===== config.mk =====
export PLATFORM = asap7
export DESIGN_NAME = fetch_stage_flat
export DESIGN_NICKNAME = d
export VERILOG_FILES = /design/src/rtl/mips_pkg.sv /design/src/rtl/fetch_stage_if.sv /design/src/rtl/fetch_skid.sv /design/src/rtl/fetch_stage.sv /design/src/flat_wrapper.sv
export SDC_FILE = /design/constraint.sdc
export NUM_CORES = 1
export LEC_CHECK = 0
export BUFFER_PORTS_ARGS = -buffer_cell BUFx2_ASAP7_75t_R
export CAP_MARGIN = 20
export CORE_MARGIN = 2.5
export CORE_UTILIZATION = 45
export CORNER = TC
export DETAILED_ROUTE_END_ITERATION = 12
export PLACE_DENSITY = 0.72
export SLEW_MARGIN = 5
export SYNTH_ARGS = -nofsm -noshare
export SYNTH_HDL_FRONTEND = slang
export SYNTH_HIERARCHICAL = 1
export SYNTH_MINIMUM_KEEP_SIZE = 0
export SYNTH_SLANG_ARGS = --single-unit

===== constraint.sdc =====
# times in ps, capacitances in fF
create_clock -name clk -period 786 [get_ports clk]
set_input_delay 39.3 -clock clk [delete_from_list [all_inputs] [get_ports clk]]
set_output_delay 39.3 -clock clk [all_outputs]
set_load 2 [all_outputs]

===== src/rtl/mips_pkg.sv =====
// Shared types for the fetch stage: IF/ID payload, FSM states and the NOP encoding.
package mips_pkg;

    localparam logic [31:0] NOP_INSTR = 32'h0000_0000;

    typedef enum logic [1:0] {
        S_FETCH,
        S_HOLD,
        S_DROP
    } fetch_state_t;

    typedef struct packed {
        logic [31:0] instr;
        logic [31:0] pc4;
        logic        valid;
    } if_id_t;

    localparam if_id_t IF_ID_BUBBLE = '{instr: NOP_INSTR, pc4: 32'h0, valid: 1'b0};

endpackage


===== src/rtl/fetch_stage_if.sv =====
// Fetch-stage bus: hazard/redirect controls, instruction-memory port and IF/ID outputs.
interface fetch_stage_if;

    logic        stall;
    logic        branch_taken;
    logic [31:0] branch_target;
    logic        imem_req;
    logic [31:0] imem_addr;
    logic [31:0] imem_rdata;
    logic        imem_valid;
    logic [31:0] if_id_instr;
    logic [31:0] if_id_pc4;
    logic        if_id_valid;

    modport master (
        input  stall, branch_taken, branch_target, imem_rdata, imem_valid,
        output imem_req, imem_addr, if_id_instr, if_id_pc4, if_id_valid
    );

    modport slave (
        output stall, branch_taken, branch_target, imem_rdata, imem_valid,
        input  imem_req, imem_addr, if_id_instr, if_id_pc4, if_id_valid
    );

endinterface


===== src/rtl/fetch_skid.sv =====
// One-entry hold register for an instruction word that returns while IF/ID is stalled.
// Latency: captured word readable the cycle after load.
// Backpressure: none; clear wins over load.
module fetch_skid
    import mips_pkg::*;
(
    input  logic        clk,
    input  logic        rst_n,
    input  logic        load,
    input  logic        clear,
    input  logic [31:0] din,
    output logic [31:0] dout,
    output logic        vld
);

    always_ff @(posedge clk) begin
        if (!rst_n) begin
            dout <= NOP_INSTR;
            vld  <= 1'b0;
        end else if (clear) begin
            dout <= NOP_INSTR;
            vld  <= 1'b0;
        end else if (load) begin
            dout <= din;
            vld  <= 1'b1;
        end
    end

endmodule


===== src/rtl/fetch_stage.sv =====
// IF stage + IF/ID register; optional FETCH_PERF_EN adds stall/flush counters.
// Latency: imem response at cycle N shows on IF/ID at N+1.
// Backpressure: stall freezes PC and IF/ID; branch_taken overrides stall and inserts a bubble.
module fetch_stage
    import mips_pkg::*;
#(
    parameter logic [31:0] RESET_PC = 32'h0000_0000,
    parameter int unsigned PC_STEP  = 4
) (
    input  logic         clk,
    input  logic         rst_n,
    fetch_stage_if.master bus
`ifdef FETCH_PERF_EN
    ,
    output logic [31:0]  stall_cycles,
    output logic [31:0]  flush_count
`endif
);

    localparam logic [31:0] STEP = 32'(PC_STEP);

    fetch_state_t state, state_nxt;
    logic [31:0]  pc, pc_nxt, pc_inc;
    if_id_t       if_id, if_id_nxt;
    logic         skid_load, skid_clear, skid_vld;
    logic [31:0]  skid_dat;

    assign pc_inc = pc + STEP;

    fetch_skid u_skid (
        .clk   (clk),
        .rst_n (rst_n),
        .load  (skid_load),
        .clear (skid_clear),
        .din   (bus.imem_rdata),
        .dout  (skid_dat),
        .vld   (skid_vld)
    );

    always_comb begin
        state_nxt  = state;
        pc_nxt     = pc;
        if_id_nxt  = if_id;
        skid_load  = 1'b0;
        skid_clear = 1'b0;
        if (bus.branch_taken) begin
            pc_nxt     = bus.branch_target;
            if_id_nxt  = IF_ID_BUBBLE;
            skid_clear = 1'b1;
            // A request still in flight must have its response swallowed.
            if ((state == S_FETCH || state == S_DROP) && !bus.imem_valid)
                state_nxt = S_DROP;
            else
                state_nxt = S_FETCH;
        end else begin
            unique case (state)
                S_FETCH: begin
                    if (bus.imem_valid) begin
                        if (bus.stall) begin
                            skid_load = 1'b1;
                            state_nxt = S_HOLD;
                        end else begin
                            if_id_nxt = '{instr: bus.imem_rdata, pc4: pc_inc, valid: 1'b1};
                            pc_nxt    = pc_inc;
                        end
                    end else if (!bus.stall) begin
                        if_id_nxt = IF_ID_BUBBLE;
                    end
                end
                S_HOLD: begin
                    if (!bus.stall) begin
                        if_id_nxt  = '{instr: skid_dat, pc4: pc_inc, valid: skid_vld};
                        pc_nxt     = pc_inc;
                        skid_clear = 1'b1;
                        state_nxt  = S_FETCH;
                    end
                end
                S_DROP: begin
                    if (bus.imem_valid)
                        state_nxt = S_FETCH;
                    if (!bus.stall)
                        if_id_nxt = IF_ID_BUBBLE;
                end
                default: state_nxt = S_FETCH;
            endcase
        end
    end

    always_ff @(posedge clk) begin
        if (!rst_n) begin
            state <= S_FETCH;
            pc    <= RESET_PC;
            if_id <= IF_ID_BUBBLE;
        end else begin
            state <= state_nxt;
            pc    <= pc_nxt;
            if_id <= if_id_nxt;
        end
    end

    assign bus.imem_req    = rst_n && (state == S_FETCH);
    assign bus.imem_addr   = pc;
    assign bus.if_id_instr = if_id.instr;
    assign bus.if_id_pc4   = if_id.pc4;
    assign bus.if_id_valid = if_id.valid;

`ifdef FETCH_PERF_EN
    always_ff @(posedge clk) begin
        if (!rst_n) begin
            stall_cycles <= 32'h0;
            flush_count  <= 32'h0;
        end else begin
            if (bus.stall && !bus.branch_taken && stall_cycles != 32'hFFFF_FFFF)
                stall_cycles <= stall_cycles + 32'h1;
            if (bus.branch_taken && flush_count != 32'hFFFF_FFFF)
                flush_count <= flush_count + 32'h1;
        end
    end
`endif

endmodule

===== src/flat_wrapper.sv =====
// flat-port wrapper written by rule: the top's interface ports become plain ports
module fetch_stage_flat import mips_pkg::*;
#(
    parameter logic [31:0] RESET_PC = 32'h0000_0000,
    parameter int unsigned PC_STEP  = 4
)
  (clk, rst_n, bus_stall, bus_branch_taken, bus_branch_target, bus_imem_rdata, bus_imem_valid, bus_imem_req, bus_imem_addr, bus_if_id_instr, bus_if_id_pc4, bus_if_id_valid);
  fetch_stage_if bus_i ();
  input  logic clk;
  input  logic rst_n;
  input wire logic [$bits(bus_i.stall)-1:0] bus_stall;
  input wire logic [$bits(bus_i.branch_taken)-1:0] bus_branch_taken;
  input wire logic [$bits(bus_i.branch_target)-1:0] bus_branch_target;
  input wire logic [$bits(bus_i.imem_rdata)-1:0] bus_imem_rdata;
  input wire logic [$bits(bus_i.imem_valid)-1:0] bus_imem_valid;
  output wire logic [$bits(bus_i.imem_req)-1:0] bus_imem_req;
  output wire logic [$bits(bus_i.imem_addr)-1:0] bus_imem_addr;
  output wire logic [$bits(bus_i.if_id_instr)-1:0] bus_if_id_instr;
  output wire logic [$bits(bus_i.if_id_pc4)-1:0] bus_if_id_pc4;
  output wire logic [$bits(bus_i.if_id_valid)-1:0] bus_if_id_valid;
  assign bus_i.stall = bus_stall;
  assign bus_i.branch_taken = bus_branch_taken;
  assign bus_i.branch_target = bus_branch_target;
  assign bus_i.imem_rdata = bus_imem_rdata;
  assign bus_i.imem_valid = bus_imem_valid;
  assign bus_imem_req = bus_i.imem_req;
  assign bus_imem_addr = bus_i.imem_addr;
  assign bus_if_id_instr = bus_i.if_id_instr;
  assign bus_if_id_pc4 = bus_i.if_id_pc4;
  assign bus_if_id_valid = bus_i.if_id_valid;
  fetch_stage #(.RESET_PC(RESET_PC), .PC_STEP(PC_STEP)) u_core (.clk(clk), .rst_n(rst_n), .bus(bus_i));
endmodule

===== asap7_excerpts/config.mk =====
# Excerpt of asap7/config.mk
# A value set with ?= is a default, which the design's own settings replace.
export DONT_USE_CELLS          = *x1p*_ASAP7* *xp*_ASAP7*
export DONT_USE_CELLS          += SDF* ICG*
export IO_PLACER_H             ?= M4
export IO_PLACER_V             ?= M5
export MIN_ROUTING_LAYER       ?= M2
export MIN_CLK_ROUTING_LAYER   ?= M4
export MAX_ROUTING_LAYER       ?= M7

===== asap7_excerpts/tech.lef =====
# Excerpt of asap7/lef/asap7_tech_1x_201209.lef
LAYER M1
  TYPE ROUTING ;
  DIRECTION VERTICAL ;
  PITCH 0.036 ;
  WIDTH 0.018 ;
END M1
LAYER M2
  TYPE ROUTING ;
  DIRECTION HORIZONTAL ;
  WIDTH 0.018 ;
  PITCH 0.045 0.036 ;
END M2
LAYER M3
  TYPE ROUTING ;
  DIRECTION VERTICAL ;
  PITCH 0.036 ;
  WIDTH 0.018 ;
END M3
LAYER M4
  TYPE ROUTING ;
  DIRECTION HORIZONTAL ;
  PITCH 0.048 ;
  WIDTH 0.024 ;
END M4
LAYER M5
  TYPE ROUTING ;
  DIRECTION VERTICAL ;
  PITCH 0.048 ;
  WIDTH 0.024 ;
END M5
LAYER M6
  TYPE ROUTING ;
  DIRECTION HORIZONTAL ;
  PITCH 0.064 ;
  WIDTH 0.032 ;
END M6
LAYER M7
  TYPE ROUTING ;
  DIRECTION VERTICAL ;
  PITCH 0.064 ;
  WIDTH 0.032 ;
  TYPE ROUTING ;
  DIRECTION VERTICAL ;
END M7
# Excerpt of asap7/lef/asap7sc7p5t_28_R_1x_220121a.lef
SITE asap7sc7p5t
  CLASS CORE ;
  SIZE 0.054 BY 0.270 ;
END asap7sc7p5t

===== asap7_excerpts/setRC.tcl =====
# Excerpt of asap7/setRC.tcl
# kohm/um and fF/um, for estimates until the routed wires are extracted.
set_layer_rc -layer M2 -resistance 4.62311E-02 -capacitance 1.84542E-01
set_layer_rc -layer M3 -resistance 3.63251E-02 -capacitance 1.53955E-01
set_layer_rc -layer M4 -resistance 2.03083E-02 -capacitance 1.89434E-01
set_layer_rc -layer M5 -resistance 1.93005E-02 -capacitance 1.71593E-01
set_layer_rc -layer M6 -resistance 1.18619E-02 -capacitance 1.76146E-01
set_layer_rc -layer M7 -resistance 1.25311E-02 -capacitance 1.47030E-01
set_wire_rc -signal -resistance 3.23151E-02 -capacitance 1.73323E-01
set_wire_rc -clock -resistance 5.13971E-02 -capacitance 1.44549E-01

===== asap7_excerpts/cells.lib =====
/* Excerpt of the cell library that the flow read, with its values unchanged. Cells: for some kinds
   of gate, the type with the most total area after synthesis of run 1. Some cells of the worst
   setup path after layout of run 1 are included. Delay tables are given for some arcs of that path.
   Of an arc's conditions, only those that set its delay on the path are kept. The other tables are
   samples, cut to their first index points. Units and nominal conditions, the same in each file,
   are given once. Everything else is left out. */
/* asap7/lib/NLDM/asap7sc7p5t_INVBUF_RVT_TT_nldm_220122.lib.gz */
library (asap7sc7p5t_INVBUF_RVT_TT_nldm_211120) {
  delay_model : table_lookup;
  capacitive_load_unit (1,ff);
  leakage_power_unit : "1pW";
  time_unit : "1ps";
  voltage_unit : "1V";
  nom_temperature : 25;
  nom_voltage : 0.7;
  operating_conditions (PVT_0P7V_25C) {
    process : 1;
    temperature : 25;
    voltage : 0.7;
  }
  cell (INVx1_ASAP7_75t_R) {
    area : 0.04374;
    leakage_power () {
      value : 51.1588;
    }
    pin (Y) {
      direction : output;
      function : "!A";
    }
    pin (A) {
      direction : input;
      capacitance : 0.619928;
    }
  }
}
/* asap7/lib/NLDM/asap7sc7p5t_OA_RVT_TT_nldm_211120.lib.gz */
library (asap7sc7p5t_OA_RVT_TT_nldm_211120) {
  lu_table_template (delay_template_7x7_x1) {
    variable_1 : input_net_transition;
    variable_2 : total_output_net_capacitance;
  }
  cell (OA211x2_ASAP7_75t_R) {
    area : 0.11664;
    pin (Y) {
      direction : output;
      function : "(A1 * B * C) + (A2 * B * C)";
      timing () {
        related_pin : "C";
        timing_sense : positive_unate;
        timing_type : combinational;
        when : "(A1 * A2 * B)";
        cell_fall (delay_template_7x7_x1) {
          index_1 ("5, 10, 20, 40, 80, 160, 320");
          index_2 ("1.44, 2.88, 5.76, 11.52, 23.04, 46.08, 92.16");
          values ( \
            "37.0058, 41.0607, 47.5157, 58.1901, 77.7215, 115.512, 190.652", \
            "38.6479, 42.7264, 49.1665, 59.8445, 79.4002, 117.215, 192.336", \
            "42.104, 46.1781, 52.5883, 63.3702, 82.926, 120.724, 195.861", \
            "49.774, 53.8421, 60.2916, 71.0875, 90.6308, 128.458, 203.58", \
            "64.0913, 68.2256, 74.6866, 85.4773, 104.973, 142.811, 217.838", \
            "86.499, 91.0953, 98.195, 109.334, 129.061, 166.855, 241.953", \
            "118.42, 123.889, 131.769, 143.737, 163.894, 201.632, 276.585" \
          );
        }
      }
    }
    pin (A1) {
      direction : input;
      capacitance : 0.488092;
    }
    pin (A2) {
      direction : input;
      capacitance : 0.516908;
    }
    pin (B) {
      direction : input;
      capacitance : 0.393812;
    }
    pin (C) {
      direction : input;
      capacitance : 0.404454;
    }
  }
}
/* asap7/lib/NLDM/asap7sc7p5t_SEQ_RVT_TT_nldm_220123.lib */
library (asap7sc7p5t_SEQ_RVT_TT_nldm_220123) {
  lu_table_template (delay_template_7x7) {
    variable_1 : input_net_transition;
    variable_2 : total_output_net_capacitance;
  }
  power_lut_template (passive_power_template_7x1) {
    variable_1 : input_transition_time;
  }
  cell (DFFHQNx1_ASAP7_75t_R) {
    area : 0.2916;
    leakage_power () {
      value : 229.737;
    }
    pin (QN) {
      direction : output;
      function : "IQN";
      timing () {
        related_pin : "CLK";
        timing_sense : non_unate;
        timing_type : rising_edge;
        cell_rise (delay_template_7x7) {
          index_1 ("5, 10, 20, 40, 80, 160, 320");
          index_2 ("0.72, 1.44, 2.88, 5.76, 11.52, 23.04, 46.08");
          values ( \
            "46.8856, 51.7585, 59.6949, 73.0025, 96.6372, 142.289, 233.065", \
            "48.6113, 53.4897, 61.4278, 74.7336, 98.3684, 144.016, 234.801", \
            "51.8696, 56.7494, 64.6866, 77.9935, 101.628, 147.28, 238.056", \
            "57.2704, 62.1524, 70.0953, 83.3979, 107.046, 152.682, 243.462", \
            "64.7174, 69.5804, 77.5282, 90.8352, 114.478, 160.117, 250.894", \
            "74.8327, 79.7006, 87.6505, 100.964, 124.6, 170.263, 261.046", \
            "88.0252, 92.9301, 100.866, 114.184, 137.832, 183.475, 274.383" \
          );
        }
      }
    }
    pin (CLK) {
      direction : input;
      capacitance : 0.474736;
      internal_power () {
        when : "(!D * !QN)";
        fall_power (passive_power_template_7x1) {
          index_1 ("5, 10");
          values ( \
            "0.573837, 0.570405" \
          );
        }
      }
    }
    pin (D) {
      direction : input;
      capacitance : 0.558822;
    }
    ff (IQN,IQNN) {
      clocked_on : "CLK";
      next_state : "!D";
    }
  }
}
/* asap7/lib/NLDM/asap7sc7p5t_SIMPLE_RVT_TT_nldm_211120.lib.gz */
library (asap7sc7p5t_SIMPLE_RVT_TT_nldm_211120) {
  power_lut_template (power_template_7x7_x1) {
    variable_1 : input_transition_time;
    variable_2 : total_output_net_capacitance;
  }
  cell (AND2x2_ASAP7_75t_R) {
    area : 0.08748;
    leakage_power () {
      value : 149.786;
    }
    pin (Y) {
      direction : output;
      function : "(A * B)";
      internal_power () {
        related_pin : "B";
        rise_power (power_template_7x7_x1) {
          index_1 ("5, 10, 20");
          index_2 ("1.44, 2.88, 5.76");
          values ( \
            "0.175097, 0.183024, 0.191141", \
            "0.171715, 0.179555, 0.187858", \
            "0.165623, 0.170173, 0.177414" \
          );
        }
      }
    }
    pin (A) {
      direction : input;
      capacitance : 0.483326;
    }
    pin (B) {
      direction : input;
      capacitance : 0.526322;
    }
  }
}

# Word-level counts from Yosys, hierarchy flattened
# Cells that the tools add are included.
# totals
regBits,132
input_bits,69
out_inout_bits,98
# op_classes
reduce_logical,12
n_mux,23
add_sub_neg,1
n_eq_ne,8
bitwise,1
# op_table
cell,count
65-bit two-way mux,4
65-bit one-hot mux with 3 select lines,1
32-bit two-way mux,3
32-bit one-hot mux with 2 select lines,1
32-bit by 3-bit adder with 32-bit output (second input constant),1
3-bit != test (second input constant),5
2-bit two-way mux,6
1-bit two-way mux,7
2-bit one-hot mux with 3 select lines,1
3-bit nonzero test,2
4-bit AND reduction,1
2-bit OR reduction,2
3-bit AND reduction,1
2-bit by 1-bit == test with 1-bit output (second input constant),1
2-bit == test (second input constant),1
1-bit logical AND,2
2-bit logical NOT,1
2-bit != test (second input constant),1
2-bit AND reduction,1
1-bit logical NOT,1
1-bit logical OR,1
1-bit inverter,1

# Longest topological paths before layout
# Gate-level depths: netlist of run 1.
# logic_depth
word_depth,5
mapped_depth,8

# Cells and area by module
# The synthesis of run 1 kept the hierarchy.
# by_module_without_submodules
module,n_inst,seq_area_each_um2,area_each_um2,cells_each
fetch_stage,1,28.868,76.939,620
fetch_skid,1,9.623,22.701,177

# Least setup slack after synthesis of run 1
# No wires, ideal clock.
# synth_timing
path_type,reg-to-reg
start,register u_core.pc[5] (netlist: u_core/bus.imem_addr[5])
end,register u_core.if_id (netlist bit u_core/bus.if_id_pc4[25])
setup_time_ps,6.3
path_stages_with_launch,8
arrival_ps,296.5
setup_slack_ps,483.1
required_time_ps,779.7
path_cell_list,DFFHQNx1 OR5x1 BUFx3 OR4x1 BUFx6f OR3x1 XNOR2x1 AO32x1
# synth_via
elab_chain_cells,4
elab_cells_between_ends,5
cone_classes,add/sub: 1; mux: 4
# synth_rtl
element,line,rtl
start: declaration,fetch_stage.sv:23,"logic [31:0] pc, pc_nxt, pc_inc;"
start signal: assignment,fetch_stage.sv:96,pc <= pc_nxt;
32-bit by 3-bit adder with 32-bit output (*),fetch_stage.sv:28,assign pc_inc = pc + STEP;
65-bit two-way mux,fetch_stage.sv:59,if (bus.stall) begin
65-bit two-way mux,fetch_stage.sv:58,if (bus.imem_valid) begin
65-bit one-hot mux with 3 select lines (*),fetch_stage.sv:56,unique case (state)
end signal: assignment,fetch_stage.sv:97,if_id <= if_id_nxt;
end: declaration,fetch_stage.sv:24,"if_id_t if_id, if_id_nxt;"
# Mark *: on every way between the ends. The rest lies on a longest branch, timed or not. The select of a mux whose other input is x is not followed.
# A chain may end at the register's enable or synchronous reset.

# Worst setup path in the final report of run 1
# layout_timing
start,register u_core.state[0]
end,register u_core.pc[21] (netlist: u_core/bus.imem_addr[21])
# layout_via
elab_chain_cells,3
elab_cells_between_ends,7
cone_classes,eq/ne: 2; mux: 2; reduce/logical: 3
# layout_rtl
element,line,rtl
start: declaration,fetch_stage.sv:22,"fetch_state_t state, state_nxt;"
start signal: assignment,fetch_stage.sv:95,state <= state_nxt;
2-bit by 1-bit == test with 1-bit output / 2-bit logical NOT (equally long branches),fetch_stage.sv:56,
32-bit one-hot mux with 2 select lines (tied with other cells),fetch_stage.sv:56,
32-bit two-way mux / 2-bit AND reduction (equally long branches),--,
# Parallel ways exist; a longest one is shown, timed or not.

# The excerpt's cells in the synthesized netlist of run 1
# synth_cell_usage
cell,count,area_um2
DFFHQNx1,132,38.491
AND2x2,98,8.573
INVx1,137,5.992
OA211x2,51,5.949
types not in the excerpt (29),379,40.634
total,797,99.640

# Cell delays on the worst setup path of the routed design of run 1
# Extracted parasitics: loads include the wires, and delays are computed at the effective capacitance, not at the whole load.
# layout_launch
path_type,reg-to-reg
launch_clock_arrival_ps,83.2
# layout_path_arcs
cell,arc,edge_in_out,input_wire_delay_ps,input_slew_ps,fanout,load_fF,cell_delay_ps,out_arrival_ps
DFFHQNx1,CLK to QN,rise to rise,0.0,15.9,9,6.55,79.7,162.9
INVx1,A to Y,rise to fall,0.3,69.2,35,22.26,93.0,256.2
OA211x2,A1 to Y,fall to fall,0.8,171.2,31,23.37,99.9,356.9
AND2x2,B to Y,fall to fall,7.5,100.9,7,4.93,50.7,415.1
OA211x2,C to Y,fall to fall,0.4,26.8,2,1.47,44.8,460.3
OR3x1,A to Y,fall to fall,0.1,15.4,1,0.61,27.8,488.2
# layout_capture
arrival_ps,488.2
required_time_ps,862.1
setup_slack_ps,373.8

==> summary.md, run 1 <==
| Metric | Value |
|---|---|
| Status | finished, final reports clean |
| Critical R2R Launch | u_core/state[0] |
| Post-synthesis compound-gate area fraction | 26.4% |
| Std-Cell Rows | 54 |
| Core box area | 216 sq um |
| Number of buffers created by CTS | 17 |
| Sequential area share after synthesis | 38.6% |
| Post-route cell area | 120 sq um |
| Die ar. | 395 sq um |
| Skew final | 5.40 ps |
| Synth warnings | 34 |
| Drt via density | approximately 7 |
| Total track usage | 7.64% |
| First-pass GRT wire length | 3.83 mm |
| Layout cell share with drive strength beyond 1 | roughly 46% |
| Fmax | 2430 MHz |
| Fin. max-slew vios | 0 |
| Final Cycle Share | 52.4% |
| # fillers | approximately 1100 |
| Finished Core Util | roughly 55% |
| Placer Congestion | around 0.56 |
| GR Layer Usage M4 | 4.79% |
| Power per Cell Area | about 4800 nW/um^2 |
| CP max stage cell | OA211x2 |
| Tot Pwr | approximately 570 uW |
| CTS clk-pin slew, worst paths | around 16 ps |
| Initial Util | 46.2% |
| XOR/XNOR Fraction of Synth Area | 2.14% |
| Clock buffer depth | 2 |
| Max Cap Viol | 0 |
| I/O Buffers | 166 |
| Fin cells | 1076 |
| DP HPWL | around 1.7 mm |
| Commonest cells after routing, fill and taps aside | BUFx2 (201), INVx1 (137), DFFHQNx1 (132) |
| Slew @ Worst Pin | about 250 ps |
| Worst setup path startpoint | u_core/state[0] |
| Worst path required time | about 860 ps |
| Clk Latency, worst-skew pair | 84 ps |
| Main combinational cell family by area after synthesis | compound AO/OA/AOI/OAI gates |
| WHS | approximately 5.3 ps |
| Die height | 19.9 um |
| Synth unique cells | 33 |
| Hold/Removal Path Class | in2reg |
| Maximum net fanout on the critical path | 35 |
| Final Hold Fails | 0 |
| Leakage power | around 110 nW |
| Endpoints failing setup | 0 |
| Hold_sp | bus_imem_valid |
| Fin Setup TNS | 0 ps |
| Syn avg cell area | 0.125 sq um |
| Post-route minimum period | 412 ps |
| Post-CTS setup buffer count | 0 |
| Final Worst Setup Slack | 374 ps |
| GR M2 Demand/Resource | 16.6% |
| Critical Path AT | 488 ps |
| Mapped Area | 99.6 sq um |
| Simple-gate share of the synthesized area | 21.1% |
| Placed cell count | 1011 |
| Critical Path Start Type | register |
| Slowest stage delay, CP | 100 ps |
| Die outline width | 19.9 um |
| CTS Root Cell | BUFx4 |
| Post-DP Area | around 110 sq um |
| Rel. slew slack | 21.2% |
| Adder-cell area share of the yosys netlist | 0% |
| M3 GRT Util | 13.4% |
| Most common cell after layout, fill and taps aside | BUFx2 |
| RSZ-0062 raised after global routing | no |
| CTS tree | done |
| Worst-path cell chain | INVx1 > OA211x2 > AND2x2 > OA211x2 > OR3x1 |
| Cells after synthesis | 797 |
| Cts repair resizes | 0 |
| # nets final | 1024 |
| Pre-CTS setup slack | 329 ps |
| Peak supply drop | 0.00133 V |
| Vias in the first global route | 7058 |
| Via count | approximately 7700 |
| H-tree depth | 4 |
| Most used cell, CP | OA211x2 |
| Synth-to-Final Area Change | 20.0% |
| Detailed Route Iter0 Violations | 198 |
| Global route total overflow | 0 |
| Antenna diodes | 0 |
| Largest net degree at the start of global routing | 69 |
| Synth Register Bits | roughly 130 |
| Drt pass-1 iters | 4 |
| DRT antenna net count | 0 |
| TritonCTS Sinks | 132 |
| Residual DRC count | 0 |
| Kind of end point of the critical path | register |
| Top Usage Layer GRT | M2 |
| Drt wl/cell | 2.37 um |
| Synth Net Count | between 800 and 900 |
| Final WL | roughly 2.6 mm |
| Setup Crit Path Kind | reg2reg |
| IO Pins | 167 |
registers in the layout, summed over array words and instances (netlist names):
register / cells
u_core/u_skid/dout: 32
u_core/bus.if_id_valid: 1
u_core/bus.imem_addr: 32
u_core/bus.if_id_pc4: 32
u_core/u_skid/vld: 1
u_core/state: 2
u_core/bus.if_id_instr: 32
where the power goes:
group	switching, mW	total (mW)	internal [mW]
combinational	0.0348	0.0677	0.0328
sequential	0.00637	0.214	0.207
clock	0.0922	0.289	0.197
critical path: cells and delay by family, from the launching register on:
kind / cells / cell delay (ps)
AO/OA/AOI/OAI: 2 / 145
flip-flops: 1 / 80
buffers and inverters: 1 / 93
AND/OR/NAND/NOR: 2 / 78
cell usage after synthesis, drive strengths merged:
| cell | instances | area, sq um |
|---|---|---|
| OAI21 | 11 | 1.28 |
| AND3 | 13 | 1.14 |
| OA211 | 51 | 5.95 |
| AO32 | 50 | 5.83 |
| XNOR2 | 12 | 1.97 |
| INV | 137 | 5.99 |
| AO21 | 18 | 1.57 |
| OR2 | 10 | 0.875 |
| OR4 | 10 | 1.02 |
| OA21 | 36 | 3.67 |
| BUF | 64 | 5.61 |
| AO22 | 38 | 4.99 |
| AND4 | 2 | 0.204 |
| AND2 | 105 | 9.59 |
| NOR3 | 3 | 0.481 |
| OA31 | 1 | 0.219 |
| NAND2 | 18 | 1.57 |
| OR5 | 7 | 0.816 |
| AOI21 | 1 | 0.117 |
| OR3 | 22 | 1.92 |
| AOI211 | 7 | 1.22 |
| AO211 | 2 | 0.467 |
| OAI22 | 5 | 0.729 |
| NOR2 | 38 | 3.32 |
| XOR2 | 1 | 0.160 |
| DFFHQN | 132 | 38.5 |
| AND5 | 1 | 0.117 |
| AO221 | 2 | 0.292 |
timing repair:
action,4_1_cts,5_1_grt
hold endpoints to repair,29,3
setup endpoints to repair,0,0
hold buffers,30,3
logic make-up after synthesis:
logic type	count (synthesis)
xor gates and xnor gates	13
and+or+nand+nor	229
DFF	132
buffers and inverters	201
AOI/OAI and AO/OA	222
cell type report:
| cell class | instances | area [sq um] | share of cell area [%] |
|---|---|---|---|
| clock inverter | 5 | 0.569 | 0.475 |
| multi-input combinational | 464 | 49.5 | 41.4 |
| inverter | 137 | 5.99 | 5.01 |
| clock buffer | 27 | 7.01 | 5.86 |
| sequential | 132 | 38.5 | 32.2 |
| tap | 108 | 3.15 | 2.63 |
| timing repair buffer | 203 | 14.9 | 12.4 |
per-layer routing:
metal  vias up  routed length, um  part of all wire (%)
M7           -                  0                     0
M6           0                  0                     0
M5           0                147                   5.8
M4         102                345                    14
M3         473               1080                    42
M2        4084                982                    38
M1        3029                  -                     -
worst paths after layout:
kind / to / slack, ps / cells after the start
worst max-delay path: u_core/bus.imem_addr[21] / 374 / 5
worst min register to register: u_core/bus.if_id_pc4[25] / 64 / 2
worst min-delay path: u_core/state[0] / 5 / 3
worst max register to register: u_core/bus.imem_addr[21] / 374 / 5
Power figures use the tool's default switching activity.
==> run 2: changes to the inputs <==
- clock period: 786 -> 430 ps (I/O delays scaled with it)
==> summary.md, run 2 (synthesis results as in run 1) <==
| Metric | Value |
|---|---|
| Status | finished, final reports clean |
| RSZ-0062 raised after global routing | no |
| Endpoints failing setup | 0 (unchanged) |
| Commonest cells after routing, fill and taps aside | BUFx2 (265), INVx1 (137), DFFHQNx1 (132) |
| Number of buffers created by CTS | 17 (unchanged) |
| Worst path required time | 503 ps (-359 ps) |
| Power per Cell Area | 7900 nW/um^2 (+65%) |
| DP HPWL | 1.78 mm (+2.4%) |
| First-pass GRT wire length | 3.99 mm (+4.0%) |
| Cts repair resizes | 0 (unchanged) |
| Final WL | 2.63 mm (+2.9%) |
| Die height | 19.9 um (unchanged) |
| CTS clk-pin slew, worst paths | 15 ps (about the same) |
| Antenna diodes | 0 (unchanged) |
| Maximum net fanout on the critical path | 33 (-5.7%) |
| Post-route cell area | 124 sq um (+3.3%) |
| Total track usage | 7.87% (+0.23 points) |
| Post-CTS setup buffer count | 0 (unchanged) |
| Initial Util | 46.2% (unchanged) |
| Final Hold Fails | 0 (unchanged) |
| Hold/Removal Path Class | in2reg |
| Clk Latency, worst-skew pair | 83 ps (about the same) |
| Peak supply drop | 0.00261 V (+96%) |
| Fin Setup TNS | 0 ps (unchanged) |
| Clock buffer depth | 2 (unchanged) |
| # fillers | 1114 (-0.98%) |
| # nets final | 1093 (+6.7%) |
| Die outline width | 19.9 um (unchanged) |
| Slew @ Worst Pin | 202 ps (-50.2 ps) |
| H-tree depth | 4 (unchanged) |
| Layout cell share with drive strength beyond 1 | 50.0% (+3.6 points) |
| Via count | 8079 (+5.1%) |
| Max Cap Viol | 0 (unchanged) |
| Vias in the first global route | 7488 (+6.1%) |
| Final Cycle Share | 84.1% (+32 points) |
| IO Pins | 167 (unchanged) |
| CTS tree | done |
| Critical Path Start Type | register |
| Finished Core Util | 57.3% (+1.8 points) |
| Drt via density | 7.06 (-1.2%) |
| Residual DRC count | 0 (unchanged) |
| Rel. slew slack | 36.9% (+16 points) |
| Core box area | 216 sq um (unchanged) |
| Kind of end point of the critical path | register |
| Most common cell after layout, fill and taps aside | BUFx2 |
| Fmax | 2760 MHz (+14%) |
| Die ar. | 395 sq um (unchanged) |
| Post-route minimum period | 362 ps (-50.3 ps) |
| Tot Pwr | 975 uW (+71%) |
| Fin. max-slew vios | 0 (unchanged) |
| Post-DP Area | 110 sq um (+0.37%) |
| DRT antenna net count | 0 (unchanged) |
| Drt wl/cell | 2.29 um (-3.3%) |
| Global route total overflow | 0 (unchanged) |
| Skew final | 5.44 ps (+0.0384 ps) |
| Leakage power | 115 nW (+2.6%) |
| Placer Congestion | 0.528 (-5.8%) |
| Setup Crit Path Kind | reg2reg |
| Critical Path AT | 435 ps (-53 ps) |
| Largest net degree at the start of global routing | 69 (unchanged) |
| Std-Cell Rows | 54 (unchanged) |
| TritonCTS Sinks | 132 (unchanged) |
| Synth-to-Final Area Change | 24.0% |
| Detailed Route Iter0 Violations | 178 (-10%) |
| CTS Root Cell | BUFx4 |
| I/O Buffers | 166 (unchanged) |
| Drt pass-1 iters | 4 (unchanged) |
run 2: cell count changes in the layout (fill, tap and decap cells not counted), sizes merged:
cell / change
BUF: +73
INV: -4
run 2: worst paths after layout:
| path | from | endpoint | slack, ps | cells past startpoint |
|---|---|---|---|---|
| max | u_core/state[1] | u_core/u_skid/dout[13] | 68 | 5 |
| max reg2reg | u_core/state[1] | u_core/u_skid/dout[13] | 68 | 5 |
| min reg2reg | u_core/bus.if_id_pc4[25] | u_core/bus.if_id_pc4[25] | 66 | 2 |
| min | bus_branch_target[0] | u_core/bus.imem_addr[0] | 5 | 4 |
run 2: worst max-delay path, stage by stage, from the launching register on:
cell	delay (ps)
DFFHQNx1	102
INVx1	46
OR3x1	40
NAND2x1	12
INVx1	66
OA211x2	76
run 2: final cells by class:
type	instances	area (sq um)	area share [%]
Multi-Input combinational cell	464	49.5	40.1
Sequential cell	132	38.5	31.2
Timing Repair Buffer	272	20.0	16.2
Clock buffer	31	6.27	5.08
Inverter	137	5.99	4.85
Tap cell	108	3.15	2.55
Clock inverter	1	0.0729	0.0590
run 2: repair_timing:
| action | in CTS | in global routing |
|---|---|---|
| endpoints found under the hold margin | 98 | 1 |
| hold buffers | 97 | 1 |
| setup endpoints to repair | 0 | 0 |
run 2: where the power goes:
group	internal (mW)	leakage [nW]	switching [mW]	total, mW
combinational	0.0678	76.8	0.0663	0.134
clock	0.299	9.37	0.150	0.449
sequential	0.380	29.2	0.0123	0.392
total	0.746	115	0.229	0.975
run 2: routing by layer:
metal  track usage, %  vias to the layer above  wire (um)  share of wire (%)
M1                  -                     3167          -                  -
M2               16.9                     4286        994                 38
M3               15.0                      538       1170                 45
M4               4.72                       88        351                 13
M5               1.91                        0        106                4.0
M6                  0                        0          0                  0
M7                  0                        -          0                  0
run 2: through the flow:
stage,hold WS [ps],instances,worst slack [ps]
after floorplan,28.5,797,127
after global placement,51.1,1015,84.2
after detailed placement,51.1,1015,81.0
after CTS,1.08,1144,75.9
after global routing,0.662,1145,59.6
final,5.09,1145,68.2
